==> src/rtl/alu_issue_stage_if.sv <==
// Decode-to-execute bundle interface for the ALU issue stage.
// The slave modport is the issue stage; the master modport is the decode/execute environment around it.
interface alu_issue_stage_if;
  logic        in_valid;
  logic        in_ready;
  logic [6:0]  in_opcode;
  logic [2:0]  in_funct3;
  logic [6:0]  in_funct7;
  logic [31:0] in_rs1_data;
  logic [31:0] in_rs2_data;
  logic [31:0] in_imm;
  logic [4:0]  in_rd;

  logic        out_valid;
  logic        out_ready;
  logic [31:0] rs1_data;
  logic [31:0] rs2_data;
  logic [3:0]  alu_control;
  logic [4:0]  rd;
  logic        illegal;
  logic        halted;
  logic [31:0] issue_count;

  modport slave (
    input  in_valid, in_opcode, in_funct3, in_funct7, in_rs1_data, in_rs2_data, in_imm, in_rd,
    input  out_ready,
    output in_ready, out_valid, rs1_data, rs2_data, alu_control, rd, illegal, halted, issue_count
  );

  modport master (
    output in_valid, in_opcode, in_funct3, in_funct7, in_rs1_data, in_rs2_data, in_imm, in_rd,
    output out_ready,
    input  in_ready, out_valid, rs1_data, rs2_data, alu_control, rd, illegal, halted, issue_count
  );
endinterface

==> src/rtl/alu_issue_stage.sv <==
// ALU issue stage: decodes opcode/funct fields into ALU control, conditions operands,
// and presents the bundle through a 2-entry skid buffer with a sticky halt on illegal ops.
module alu_issue_stage #(
  parameter int DEPTH = 2
) (
  input logic              clk,
  input logic              rst_n,
  input logic              flush,
  alu_issue_stage_if.slave bus
);

  if (DEPTH != 2) begin : g_depth_check
    $error("alu_issue_stage supports only DEPTH == 2");
  end

  localparam logic [3:0] CtlAnd  = 4'b0000;
  localparam logic [3:0] CtlOr   = 4'b0001;
  localparam logic [3:0] CtlAdd  = 4'b0010;
  localparam logic [3:0] CtlSll  = 4'b0011;
  localparam logic [3:0] CtlSub  = 4'b0100;
  localparam logic [3:0] CtlSrl  = 4'b0101;
  localparam logic [3:0] CtlMul  = 4'b0110;
  localparam logic [3:0] CtlXor  = 4'b0111;
  localparam logic [3:0] CtlSltu = 4'b1000;
  localparam logic [3:0] CtlIll  = 4'b1111;

  localparam logic [6:0] OpR     = 7'b0110011;
  localparam logic [6:0] OpI     = 7'b0010011;
  localparam logic [6:0] OpLoad  = 7'b0000011;
  localparam logic [6:0] OpStore = 7'b0100011;
  localparam logic [6:0] OpLui   = 7'b0110111;

  typedef enum logic [1:0] {
    EMPTY = 2'd0,
    ONE   = 2'd1,
    FULL  = 2'd2
  } state_t;

  typedef struct packed {
    logic [31:0] a;
    logic [31:0] b;
    logic [3:0]  ctl;
    logic [4:0]  rd;
    logic        ill;
  } entry_t;

  state_t      state_q, state_d;
  entry_t      head_q, head_d;
  entry_t      tail_q, tail_d;
  entry_t      dec;
  logic        in_ready_q, in_ready_d;
  logic        halted_q, halted_d;
  logic [31:0] count_q, count_d;
  logic        push, pop;

  logic [31:0] rs2Shamt;
  logic [31:0] immShamt;

  assign rs2Shamt = {27'b0, bus.in_rs2_data[4:0]};
  assign immShamt = {27'b0, bus.in_imm[4:0]};

  // Start from the illegal encoding (A=rs1, B=rs2) and override only on a recognised instruction.
  always_comb begin
    dec.a   = bus.in_rs1_data;
    dec.b   = bus.in_rs2_data;
    dec.ctl = CtlIll;
    dec.rd  = bus.in_rd;
    dec.ill = 1'b1;
    case (bus.in_opcode)
      OpR: begin
        if (bus.in_funct7 == 7'b0000000) begin
          case (bus.in_funct3)
            3'b000: begin dec.ctl = CtlAdd;  dec.ill = 1'b0; end
            3'b001: begin dec.ctl = CtlSll;  dec.b = rs2Shamt; dec.ill = 1'b0; end
            3'b011: begin dec.ctl = CtlSltu; dec.ill = 1'b0; end
            3'b100: begin dec.ctl = CtlXor;  dec.ill = 1'b0; end
            3'b101: begin dec.ctl = CtlSrl;  dec.b = rs2Shamt; dec.ill = 1'b0; end
            3'b110: begin dec.ctl = CtlOr;   dec.ill = 1'b0; end
            3'b111: begin dec.ctl = CtlAnd;  dec.ill = 1'b0; end
            default: ;
          endcase
        end else if (bus.in_funct7 == 7'b0100000 && bus.in_funct3 == 3'b000) begin
          dec.ctl = CtlSub;
          dec.ill = 1'b0;
        end else if (bus.in_funct7 == 7'b0000001 && bus.in_funct3 == 3'b000) begin
          dec.ctl = CtlMul;
          dec.ill = 1'b0;
        end
      end
      OpI: begin
        case (bus.in_funct3)
          3'b000: begin dec.ctl = CtlAdd;  dec.b = bus.in_imm; dec.ill = 1'b0; end
          3'b011: begin dec.ctl = CtlSltu; dec.b = bus.in_imm; dec.ill = 1'b0; end
          3'b100: begin dec.ctl = CtlXor;  dec.b = bus.in_imm; dec.ill = 1'b0; end
          3'b110: begin dec.ctl = CtlOr;   dec.b = bus.in_imm; dec.ill = 1'b0; end
          3'b111: begin dec.ctl = CtlAnd;  dec.b = bus.in_imm; dec.ill = 1'b0; end
          3'b001: begin
            if (bus.in_funct7 == 7'b0000000) begin
              dec.ctl = CtlSll;
              dec.b   = immShamt;
              dec.ill = 1'b0;
            end
          end
          3'b101: begin
            if (bus.in_funct7 == 7'b0000000) begin
              dec.ctl = CtlSrl;
              dec.b   = immShamt;
              dec.ill = 1'b0;
            end
          end
          default: ;
        endcase
      end
      OpLoad, OpStore: begin
        dec.ctl = CtlAdd;
        dec.b   = bus.in_imm;
        dec.ill = 1'b0;
      end
      OpLui: begin
        dec.ctl = CtlAdd;
        dec.a   = 32'b0;
        dec.b   = bus.in_imm;
        dec.ill = 1'b0;
      end
      default: ;
    endcase
  end

  assign push = bus.in_valid & in_ready_q;
  assign pop  = (state_q != EMPTY) & bus.out_ready;

  // The head entry always drives the outputs; the tail only fills when a push meets a stalled head.
  always_comb begin
    state_d = state_q;
    head_d  = head_q;
    tail_d  = tail_q;
    if (flush) begin
      state_d = EMPTY;
    end else begin
      case (state_q)
        EMPTY: begin
          if (push) begin
            head_d  = dec;
            state_d = ONE;
          end
        end
        ONE: begin
          if (push && pop) begin
            head_d = dec;
          end else if (push) begin
            tail_d  = dec;
            state_d = FULL;
          end else if (pop) begin
            state_d = EMPTY;
          end
        end
        FULL: begin
          if (pop) begin
            head_d  = tail_q;
            state_d = ONE;
          end
        end
        default: state_d = EMPTY;
      endcase
    end
  end

  // A pop swallowed by flush never reaches the ALU, so it neither counts nor halts.
  always_comb begin
    halted_d   = halted_q | (pop & head_q.ill & ~flush);
    count_d    = (pop && !flush) ? count_q + 32'd1 : count_q;
    in_ready_d = (state_d != FULL) & ~halted_d;
  end

  always_ff @(posedge clk or negedge rst_n) begin
    if (!rst_n) begin
      state_q    <= EMPTY;
      head_q     <= '0;
      tail_q     <= '0;
      in_ready_q <= 1'b1;
      halted_q   <= 1'b0;
      count_q    <= 32'b0;
    end else begin
      state_q    <= state_d;
      head_q     <= head_d;
      tail_q     <= tail_d;
      in_ready_q <= in_ready_d;
      halted_q   <= halted_d;
      count_q    <= count_d;
    end
  end

  assign bus.in_ready    = in_ready_q;
  assign bus.out_valid   = (state_q != EMPTY);
  assign bus.rs1_data    = head_q.a;
  assign bus.rs2_data    = head_q.b;
  assign bus.alu_control = head_q.ctl;
  assign bus.rd          = head_q.rd;
  assign bus.illegal     = head_q.ill;
  assign bus.halted      = halted_q;
  assign bus.issue_count = count_q;

endmodule

==> src/flat_wrapper.sv <==
// flat-port wrapper written by rule: the top's interface ports become plain ports
module alu_issue_stage_flat 
#(
  parameter int DEPTH = 2
)
  (clk, rst_n, flush, bus_in_valid, bus_in_opcode, bus_in_funct3, bus_in_funct7, bus_in_rs1_data, bus_in_rs2_data, bus_in_imm, bus_in_rd, bus_out_ready, bus_in_ready, bus_out_valid, bus_rs1_data, bus_rs2_data, bus_alu_control, bus_rd, bus_illegal, bus_halted, bus_issue_count);
  alu_issue_stage_if bus_i ();
  input logic clk;
  input logic rst_n;
  input logic flush;
  input wire logic [$bits(bus_i.in_valid)-1:0] bus_in_valid;
  input wire logic [$bits(bus_i.in_opcode)-1:0] bus_in_opcode;
  input wire logic [$bits(bus_i.in_funct3)-1:0] bus_in_funct3;
  input wire logic [$bits(bus_i.in_funct7)-1:0] bus_in_funct7;
  input wire logic [$bits(bus_i.in_rs1_data)-1:0] bus_in_rs1_data;
  input wire logic [$bits(bus_i.in_rs2_data)-1:0] bus_in_rs2_data;
  input wire logic [$bits(bus_i.in_imm)-1:0] bus_in_imm;
  input wire logic [$bits(bus_i.in_rd)-1:0] bus_in_rd;
  input wire logic [$bits(bus_i.out_ready)-1:0] bus_out_ready;
  output wire logic [$bits(bus_i.in_ready)-1:0] bus_in_ready;
  output wire logic [$bits(bus_i.out_valid)-1:0] bus_out_valid;
  output wire logic [$bits(bus_i.rs1_data)-1:0] bus_rs1_data;
  output wire logic [$bits(bus_i.rs2_data)-1:0] bus_rs2_data;
  output wire logic [$bits(bus_i.alu_control)-1:0] bus_alu_control;
  output wire logic [$bits(bus_i.rd)-1:0] bus_rd;
  output wire logic [$bits(bus_i.illegal)-1:0] bus_illegal;
  output wire logic [$bits(bus_i.halted)-1:0] bus_halted;
  output wire logic [$bits(bus_i.issue_count)-1:0] bus_issue_count;
  assign bus_i.in_valid = bus_in_valid;
  assign bus_i.in_opcode = bus_in_opcode;
  assign bus_i.in_funct3 = bus_in_funct3;
  assign bus_i.in_funct7 = bus_in_funct7;
  assign bus_i.in_rs1_data = bus_in_rs1_data;
  assign bus_i.in_rs2_data = bus_in_rs2_data;
  assign bus_i.in_imm = bus_in_imm;
  assign bus_i.in_rd = bus_in_rd;
  assign bus_i.out_ready = bus_out_ready;
  assign bus_in_ready = bus_i.in_ready;
  assign bus_out_valid = bus_i.out_valid;
  assign bus_rs1_data = bus_i.rs1_data;
  assign bus_rs2_data = bus_i.rs2_data;
  assign bus_alu_control = bus_i.alu_control;
  assign bus_rd = bus_i.rd;
  assign bus_illegal = bus_i.illegal;
  assign bus_halted = bus_i.halted;
  assign bus_issue_count = bus_i.issue_count;
  alu_issue_stage #(.DEPTH(DEPTH)) u_core (.clk(clk), .rst_n(rst_n), .flush(flush), .bus(bus_i));
endmodule
==> config.mk <==
export PLATFORM = asap7
export DESIGN_NAME = alu_issue_stage_flat
export DESIGN_NICKNAME = d
export VERILOG_FILES = /design/src/rtl/alu_issue_stage_if.sv /design/src/rtl/alu_issue_stage.sv /design/src/flat_wrapper.sv
export SDC_FILE = /design/constraint.sdc
export NUM_CORES = 1
export LEC_CHECK = 0
export ABC_AREA = 1
export BUFFER_PORTS_ARGS = -buffer_cell BUFx2_ASAP7_75t_R
export CORE_ASPECT_RATIO = 0.9
export CORE_MARGIN = 1
export CORE_UTILIZATION = 45
export CORNER = BC
export CTS_CLUSTER_DIAMETER = 25
export DETAILED_ROUTE_END_ITERATION = 10
export HOLD_SLACK_MARGIN = 5.0
export PLACE_DENSITY_LB_ADDON = 0.1
export SLEW_MARGIN = 20
export SYNTH_ARGS = -nofsm -noshare
export SYNTH_HDL_FRONTEND = slang
export SYNTH_SLANG_ARGS = --single-unit
==> constraint.sdc <==
# times in ps, capacitances in fF
create_clock -name clk -period 220 [get_ports clk]
set_input_delay 44 -clock clk [delete_from_list [all_inputs] [get_ports clk]]
set_output_delay 44 -clock clk [all_outputs]
set_load 2 [all_outputs]
==> impl_metrics.csv, run 1 <==
group,metric,value,unit
floorplan,placeableCoreArea,347.8,µm²
detailed_routing,wl_per_cell,1.874,µm
floorplan,die_h,19.86,µm
clock_tree,numClockSinks,184,
global_routing,grt_max_degree,60,
worst_setup_path,start_kind,"flip-flop",
worst_setup_path,r2r_cells,8,
clock_tree,cts_root_buf,"BUFx4",
power_and_ir_drop,p_leak,0.1098,µW
layout,fin_area,204.5,µm²
worst_setup_path,r2r_slack,3,ps
placement,dp.cells,1759,
layout,drive_gt1_share,30.63,%
sta,period_minus_slack,217.5,ps
synthesis,synth_area,159.5,µm²
sta,timing.slew.headroom,72.57,%
sta,fmax,4598,MHz
global_routing,grt_use_m3,19.14,%
detailed_routing,wl_m3,1651,µm
layout,diodes,0,
clock_tree,cts.clk_slew.worst_paths,16,ps
clock_tree,htreeDepth,4,
detailed_routing,m2_length,1408,µm
floorplan,die_area,433.8,µm²
worst_setup_path,r2r-start,"u_core.state_q[1]$_DFF_PN0_",
clock_tree,cts_tree,"built",
global_routing,grt_pass1_vias,11388,
min_path,hold_path.class,"input port to flip-flop",
sta,hold_viol_final,0,
min_path,whs_endpoint,"u_core.tail_q[11]$_DFFE_PN0P_",
placement,dpl.hpwl,2604,µm
worst_setup_path,crit_type,"flip-flop to flip-flop",
sta,fin_crit_sh,98.85,%
worst_setup_path,r2r-end,"u_core.bus.rs1_data[20]$_DFFE_PN0P_",
run_status,outcome,"finished clean",
detailed_routing,drtPass1Iterations,3,
power_and_ir_drop,vdd_drop_max,9282,µV
min_path,hold-path-cell-count,5,
detailed_routing,postRouteWirelength,3505,µm
power_and_ir_drop,total_power,5257,µW
global_routing,m4_usage,3.537,%
clock_tree,cts_buffer_depth,2,
synthesis,synth_seq_cells,184,
sta,drv_slew,0,
min_path,hp-start,"bus_in_rs2_data[1]",
floorplan,io_pins,232,
synthesis,synth_cells,1198,
worst_setup_path,critPathLaunch,"u_core.state_q[1]$_DFF_PN0_",
synthesis,synth_warnings,1,
detailed_routing,ant_nets,0,
layout,stdcell_count,1870,
clock_tree,numCtsBuffers,17,
sta,setup_viol_count_final,0,
worst_setup_path,critical_path_arrival,267,ps
floorplan,die_x,21.84,µm
detailed_routing,wl_m4,318,µm
floorplan,start_util,45.86,%
synthesis,yosys.cell_types.count,38,
detailed_routing,drc,0,
worst_setup_path,critPathRequiredTime,270,ps
global_routing,top_usage_layer,"M2",
placement,placed_cell_area,192.0,µm²
run,maxCapViolCount,0,
global_routing,grt_overflow,0,
layout,nNetsFinal,1850,
global_routing,grt_usage,9.948,%
worst_setup_path,critPathMaxFanout,24,
placement,io_buffers,231,
sta,tightestPinTransition,87.78,ps
sta,hold_slack,8.506,ps
worst_setup_path,crit_path_end_kind,"flip-flop",
detailed_routing,drt_iter0_drc,193,
floorplan,row_count,65,
clock_tree,insertion_delay,66,ps
layout,syn_to_final_growth,28.20,%
layout,fill_cells,1962,
placement,place.gp.congestion,0.5477,
sta,finClkSkew,4.511,ps
global_routing,m2_usage,23.60,%
power_and_ir_drop,power_density,25710,nW/µm²
synthesis,syn_avg_cell_area,0.1331,µm²
global_routing,grt_pass1_wl,5578,µm
detailed_routing,routed-via-count,12014,
detailed_routing,via_per_inst,6.425,
synthesis,synth_seq_area_share,43.73,%
synthesized netlist by cell type:
cell         instances  area share [%]
NAND2x2             14             1.3
BUFx5                3            0.22
OA21x2              24             1.5
AO22x1              15             1.2
OA22x2               1           0.091
NOR2x1             112             6.1
AND4x1               6            0.38
OR5x1                1           0.073
AND2x2              37             2.0
BUFx12f              1            0.16
BUFx6f               5            0.46
INVx3                1           0.046
OAI22x1             17             1.6
NAND2x1            119             6.5
AND2x4               1           0.091
NAND3x1             13             1.3
DFFASRHQNx1        184              44
INVx1              222             6.1
OR2x2                1           0.055
AOI21x1             84             6.1
XOR2x2              15             1.5
OAI21x1             80             5.9
OR3x1                1           0.055
BUFx2               47             2.1
NOR3x1               4            0.40
AND3x1              38             2.1
BUFx3                6            0.33
TIEHIx1              1           0.027
INVx2                5            0.18
OR4x1                4            0.26
OA211x2              1           0.073
XOR2x1               1            0.11
MAJx2                1           0.082
AO21x2               4            0.26
AO21x1             123             6.7
NOR3x2               1            0.18
NOR2x2               4            0.37
NAND3x2              1            0.18
state kept, by name, summed over array words and instances, names as in the netlist:
| register | flops |
|---|---|
| u_core.bus.illegal | 1 |
| u_core.tail_q | 74 |
| u_core.state_q | 2 |
| u_core.bus.halted | 1 |
| u_core.bus.rs2_data | 32 |
| u_core.bus.in_ready | 1 |
| u_core.bus.alu_control | 4 |
| u_core.bus.issue_count | 32 |
| u_core.bus.rd | 5 |
| u_core.bus.rs1_data | 32 |
stage by stage:
stage	setup slack [ps]	TNS, ps	util, %
floorplan	3.058	0	-
global placement	-13.71	-130.8	55.20
CTS	1.193	0	58.25
global route	-0.3093	-0.3093	58.79
finish	2.529	0	58.79
detailed placement	-15.77	-181.5	55.20
repair_timing:
item | 4_1_cts | 5_1_grt
hold buffers | 69 | 1
pin swaps | 0 | 8
endpoints found under the hold margin | 140 | 1
gates cloned | 0 | 1
resized for setup | 3 | 10
setup buffers | 0 | 8
endpoints found under the setup margin | 14 | 59
placed cells by master, fill, tap and decap left out, drive strengths merged, types with 4 or more instances in the layout:
cell type	instances
AND3	38
NOR2	116
OR4	4
TIEHI	184
BUF	414
AO22	15
INV	234
XOR2	16
NAND3	14
OA21	24
OAI22	17
DFFASRHQN	184
OAI21	80
AOI21	84
NAND2	133
AND4	6
AND2	38
AO21	127
NOR3	5
cell families (layout without fill, tap and decap cells):
family	after synthesis	count (layout)	share of synthesized area, %
AO/OA/AOI/OAI	349	349	23.48
XOR/XNOR	16	16	1.618
adder cells (fa/ha/maj)	1	1	0.08227
buffers and inverters	290	649	9.635
flip-flops	184	184	43.73
other	1	184	0.02742
AND/OR/NAND/NOR	357	357	21.42
final cells by class:
| cell class | instances | area [µm²] | share of cell area, % |
|---|---|---|---|
| flip-flops and latches | 184 | 69.75 | 34.11 |
| clock buffers | 25 | 4.636 | 2.268 |
| well taps | 130 | 3.791 | 1.854 |
| inverters | 228 | 10.12 | 4.949 |
| repair buffers | 389 | 32.82 | 16.05 |
| multi-input cells | 723 | 74.45 | 36.41 |
| tie cells | 184 | 8.048 | 3.936 |
| clock inverters | 7 | 0.8602 | 0.4207 |
power by group:
| group | switching (µW) | internal, µW |
|---|---|---|
| Clock | 491 | 600 |
| Combinational | 978 | 948 |
| Sequential | 298 | 1940 |
| Total | 1770 | 3490 |
critical path, cell delays in order (launching register included):
cell and delay (ps):
DFFASRHQNx1 57, INVx1 15, AO21x1 18, NAND2x1 8, NOR2x1 16, BUFx6f 18, BUFx24 19, OA21x2 20
AO22x1 15
worst max-delay path by stage:
stage | to | slack [ps] | depth (start not counted)
global route | u_core.bus.rs2_data[25]$_DFFE_PN0P_ | -0.3 | 10
global placement | u_core.bus.rs2_data[0]$_DFFE_PN0P_ | -14 | 11
finish | u_core.bus.rs1_data[20]$_DFFE_PN0P_ | 3 | 8
floorplan | u_core.bus.rs2_data[14]$_DFFE_PN0P_ | 3 | 9
CTS | u_core.bus.rs1_data[6]$_DFFE_PN0P_ | 1 | 7
detailed placement | u_core.bus.rs2_data[3]$_DFFE_PN0P_ | -16 | 11
layer usage:
metal	share of wire (%)	vias up
M3	47	616
M5	3.6	0
M1	-	4650
M2	40	6602
M6	0	0
M7	0	-
M4	9.1	146
Note: power is estimated with default switching activity, not from simulation.
==> run 2: changes to the inputs <==
==> constraint.sdc (replaced) <==
# times in ps, capacitances in fF
create_clock -name clk -period 267 [get_ports clk]
set_input_delay 53.4 -clock clk [delete_from_list [all_inputs] [get_ports clk]]
set_output_delay 53.4 -clock clk [all_outputs]
set_load 2 [all_outputs]
==> run 2 against run 1 <==
Clock power down 17%. Final area down 5.3%. Global-route usage down 0.16 points. Setup slack better by 21 ps. Highest routed layer unchanged.
==> impl_metrics.csv, run 2 (synthesized netlist as in run 1, its figures left out) <==
group,metric,value,unit
worst_setup_path,crit_type,"flip-flop to flip-flop",
power_and_ir_drop,power_density,22070,nW/µm²
floorplan,die_x,21.84,µm
floorplan,die_area,433.8,µm²
detailed_routing,wl_per_cell,1.961,µm
worst_setup_path,r2r_cells,6,
detailed_routing,drc,0,
floorplan,die_h,19.86,µm
detailed_routing,via_per_inst,6.573,
placement,place.gp.congestion,0.5542,
sta,timing.slew.headroom,57.14,%
run,maxCapViolCount,0,
detailed_routing,drt_iter0_drc,153,
sta,hold_viol_final,0,
worst_setup_path,critPathRequiredTime,318,ps
floorplan,io_pins,232,
sta,drv_slew,0,
worst_setup_path,endpoint,"u_core.tail_q[12]$_DFFE_PN0P_",
clock_tree,insertion_delay,65,ps
sta,hold_slack,6.797,ps
run_status,outcome,"finished clean",
global_routing,grt_max_degree,59,
layout,nNetsFinal,1730,
worst_setup_path,critPathMaxFanout,27,
placement,dpl.hpwl,2590,µm
sta,tightestPinTransition,137.2,ps
floorplan,start_util,45.86,%
placement,preCtsSetupSlack,21.80,ps
layout,top_register,"u_core.tail_q",
worst_setup_path,crit_path_end_kind,"flip-flop",
worst_setup_path,r2r-end,"u_core.tail_q[12]$_DFFE_PN0P_",
detailed_routing,postRouteWirelength,3432,µm
layout,drive_gt1_share,25.49,%
min_path,hold_path.class,"input port to asynchronous set/reset pin",
worst_setup_path,critPathLaunch,"u_core.state_q[0]$_DFF_PN0_",
clock_tree,cts_tree,"built",
sta,fmax,4105,MHz
worst_setup_path,r2r-start,"u_core.state_q[0]$_DFF_PN0_",
worst_setup_path,critical_path_arrival,294,ps
placement,dp.cells,1717,
clock_tree,htreeDepth,4,
placement,io_buffers,231,
floorplan,placeableCoreArea,347.8,µm²
layout,syn_to_final_growth,21.39,%
sta,finClkSkew,4.098,ps
layout,final_cell_mix,"231 x BUFx2, 222 x INVx1, 184 x DFFASRHQNx1, 184 x TIEHIx1, 123 x AO21x1",
global_routing,grt_overflow,0,
power_and_ir_drop,vdd_drop_max,7310,µV
clock_tree,cts.clk_slew.worst_paths,14,ps
detailed_routing,drtPass1Iterations,4,
worst_setup_path,start_kind,"flip-flop",
layout,final_common_cell,"BUFx2",
sta,fin_ws,23.42,ps
layout,stdcell_count,1750,
sta,period_minus_slack,243.6,ps
clock_tree,numCtsBuffers,17,
floorplan,row_count,65,
clock_tree,cts_root_buf,"BUFx4",
global_routing,grt_pass1_vias,10897,
detailed_routing,ant_nets,0,
worst_setup_path,r2r_slack,23,ps
global_routing,grt_pass1_wl,5465,µm
sta,finalSetupTns,0,ps
sta,setup_viol_count_final,0,
power_and_ir_drop,total_power,4274,µW
clock_tree,cts_resized,0,
power_and_ir_drop,p_leak,0.09699,µW
clock_tree,numClockSinks,184,
clock_tree,cts_buffer_depth,2,
sta,fin_crit_sh,91.23,%
layout,largest_reg_flops,74,
global_routing,grt_usage,9.791,%
detailed_routing,routed-via-count,11502,
sta,rsz0062_at_grt,"false",
layout,diodes,0,
clock_tree,cts_setup_buffers,0,
[run 2: cell count changes in the layout (fill, tap and decap cells not counted), moves of 2 or more]
cell	delta
BUFx2	-72
BUFx3	-32
BUFx6f	-10
BUFx12f	-4
BUFx24	-2
BUFx4f	-2
CKINVDCx5p33	+2
CKINVDCx6p67	+2
INVx4	-2
INVx5	+2
[run 2: what timing repair did]
action | in CTS | in global routing
endpoints found under the hold margin | 16 | 0
endpoints found under the setup margin | 0 | 0
hold buffers | 1 | 0
[run 2: final cells by class]
| cell class | count | area [µm²] |
|---|---|---|
| Clock inverter | 11 | 2.245 |
| Inverter | 228 | 10.09 |
| Clock buffer | 21 | 4.184 |
| Tie cell | 184 | 8.048 |
| Timing Repair Buffer | 269 | 21.05 |
| Fill cell | 1988 | 154.2 |
| Multi-Input combinational cell | 723 | 74.45 |
| Tap cell | 130 | 3.791 |
| Sequential cell | 184 | 69.75 |
[run 2: critical path: stages (launching register included)]
cell and delay (ps):
DFFASRHQNx1 66, INVx2 20, AND4x1 28, AND2x4 27
INVx2 41, AND2x2 30, AOI21x1 9
[run 2: how the worst min path moves through the flow]
stage                            startpoint                       endpoint  slack (ps)  cells after the start
2_1_floorplan                         rst_n  u_core.bus.in_ready$_DFF_PN1_          28                      0
3_3_place_gp   u_core.tail_q[9]$_DFFE_PN0P_   u_core.tail_q[9]$_DFFE_PN0P_          38                      1
3_5_place_dp   u_core.tail_q[9]$_DFFE_PN0P_   u_core.tail_q[9]$_DFFE_PN0P_          38                      1
4_1_cts                 bus_in_rs1_data[17]  u_core.tail_q[59]$_DFFE_PN0P_           7                      3
5_1_grt                 bus_in_rs1_data[17]  u_core.tail_q[59]$_DFFE_PN0P_           6                      3
6_report                              rst_n  u_core.tail_q[25]$_DFFE_PN0P_           7                      2
[run 2: routing by layer]
layer / global-route usage [%] / up-vias / share of wire (%) / routed length [µm]
M1: - / 4410 / - / -
M2: 23.78 / 6381 / 41 / 1423
M3: 18.55 / 562 / 46 / 1585
M4: 3.020 / 149 / 8.4 / 289
M5: 2.805 / 0 / 3.9 / 134
M6: 0 / 0 / 0 / 0
M7: 0 / - / 0 / 0
[run 2: stage by stage]
| step | utilization [%] | cell area [µm²] |
|---|---|---|
| floorplan | - | 167.5 |
| global placement | 53.80 | 187.1 |
| detailed placement | 53.80 | 187.1 |
| CTS | 55.67 | 193.6 |
| global route | 55.67 | 193.6 |
| finish | 55.67 | 193.6 |
[run 2: where the power goes]
part	internal [µW]	switching, µW	total (µW)
Sequential	1600	248	1850
Combinational	728	789	1520
Clock	472	438	910
Total	2800	1470	4270
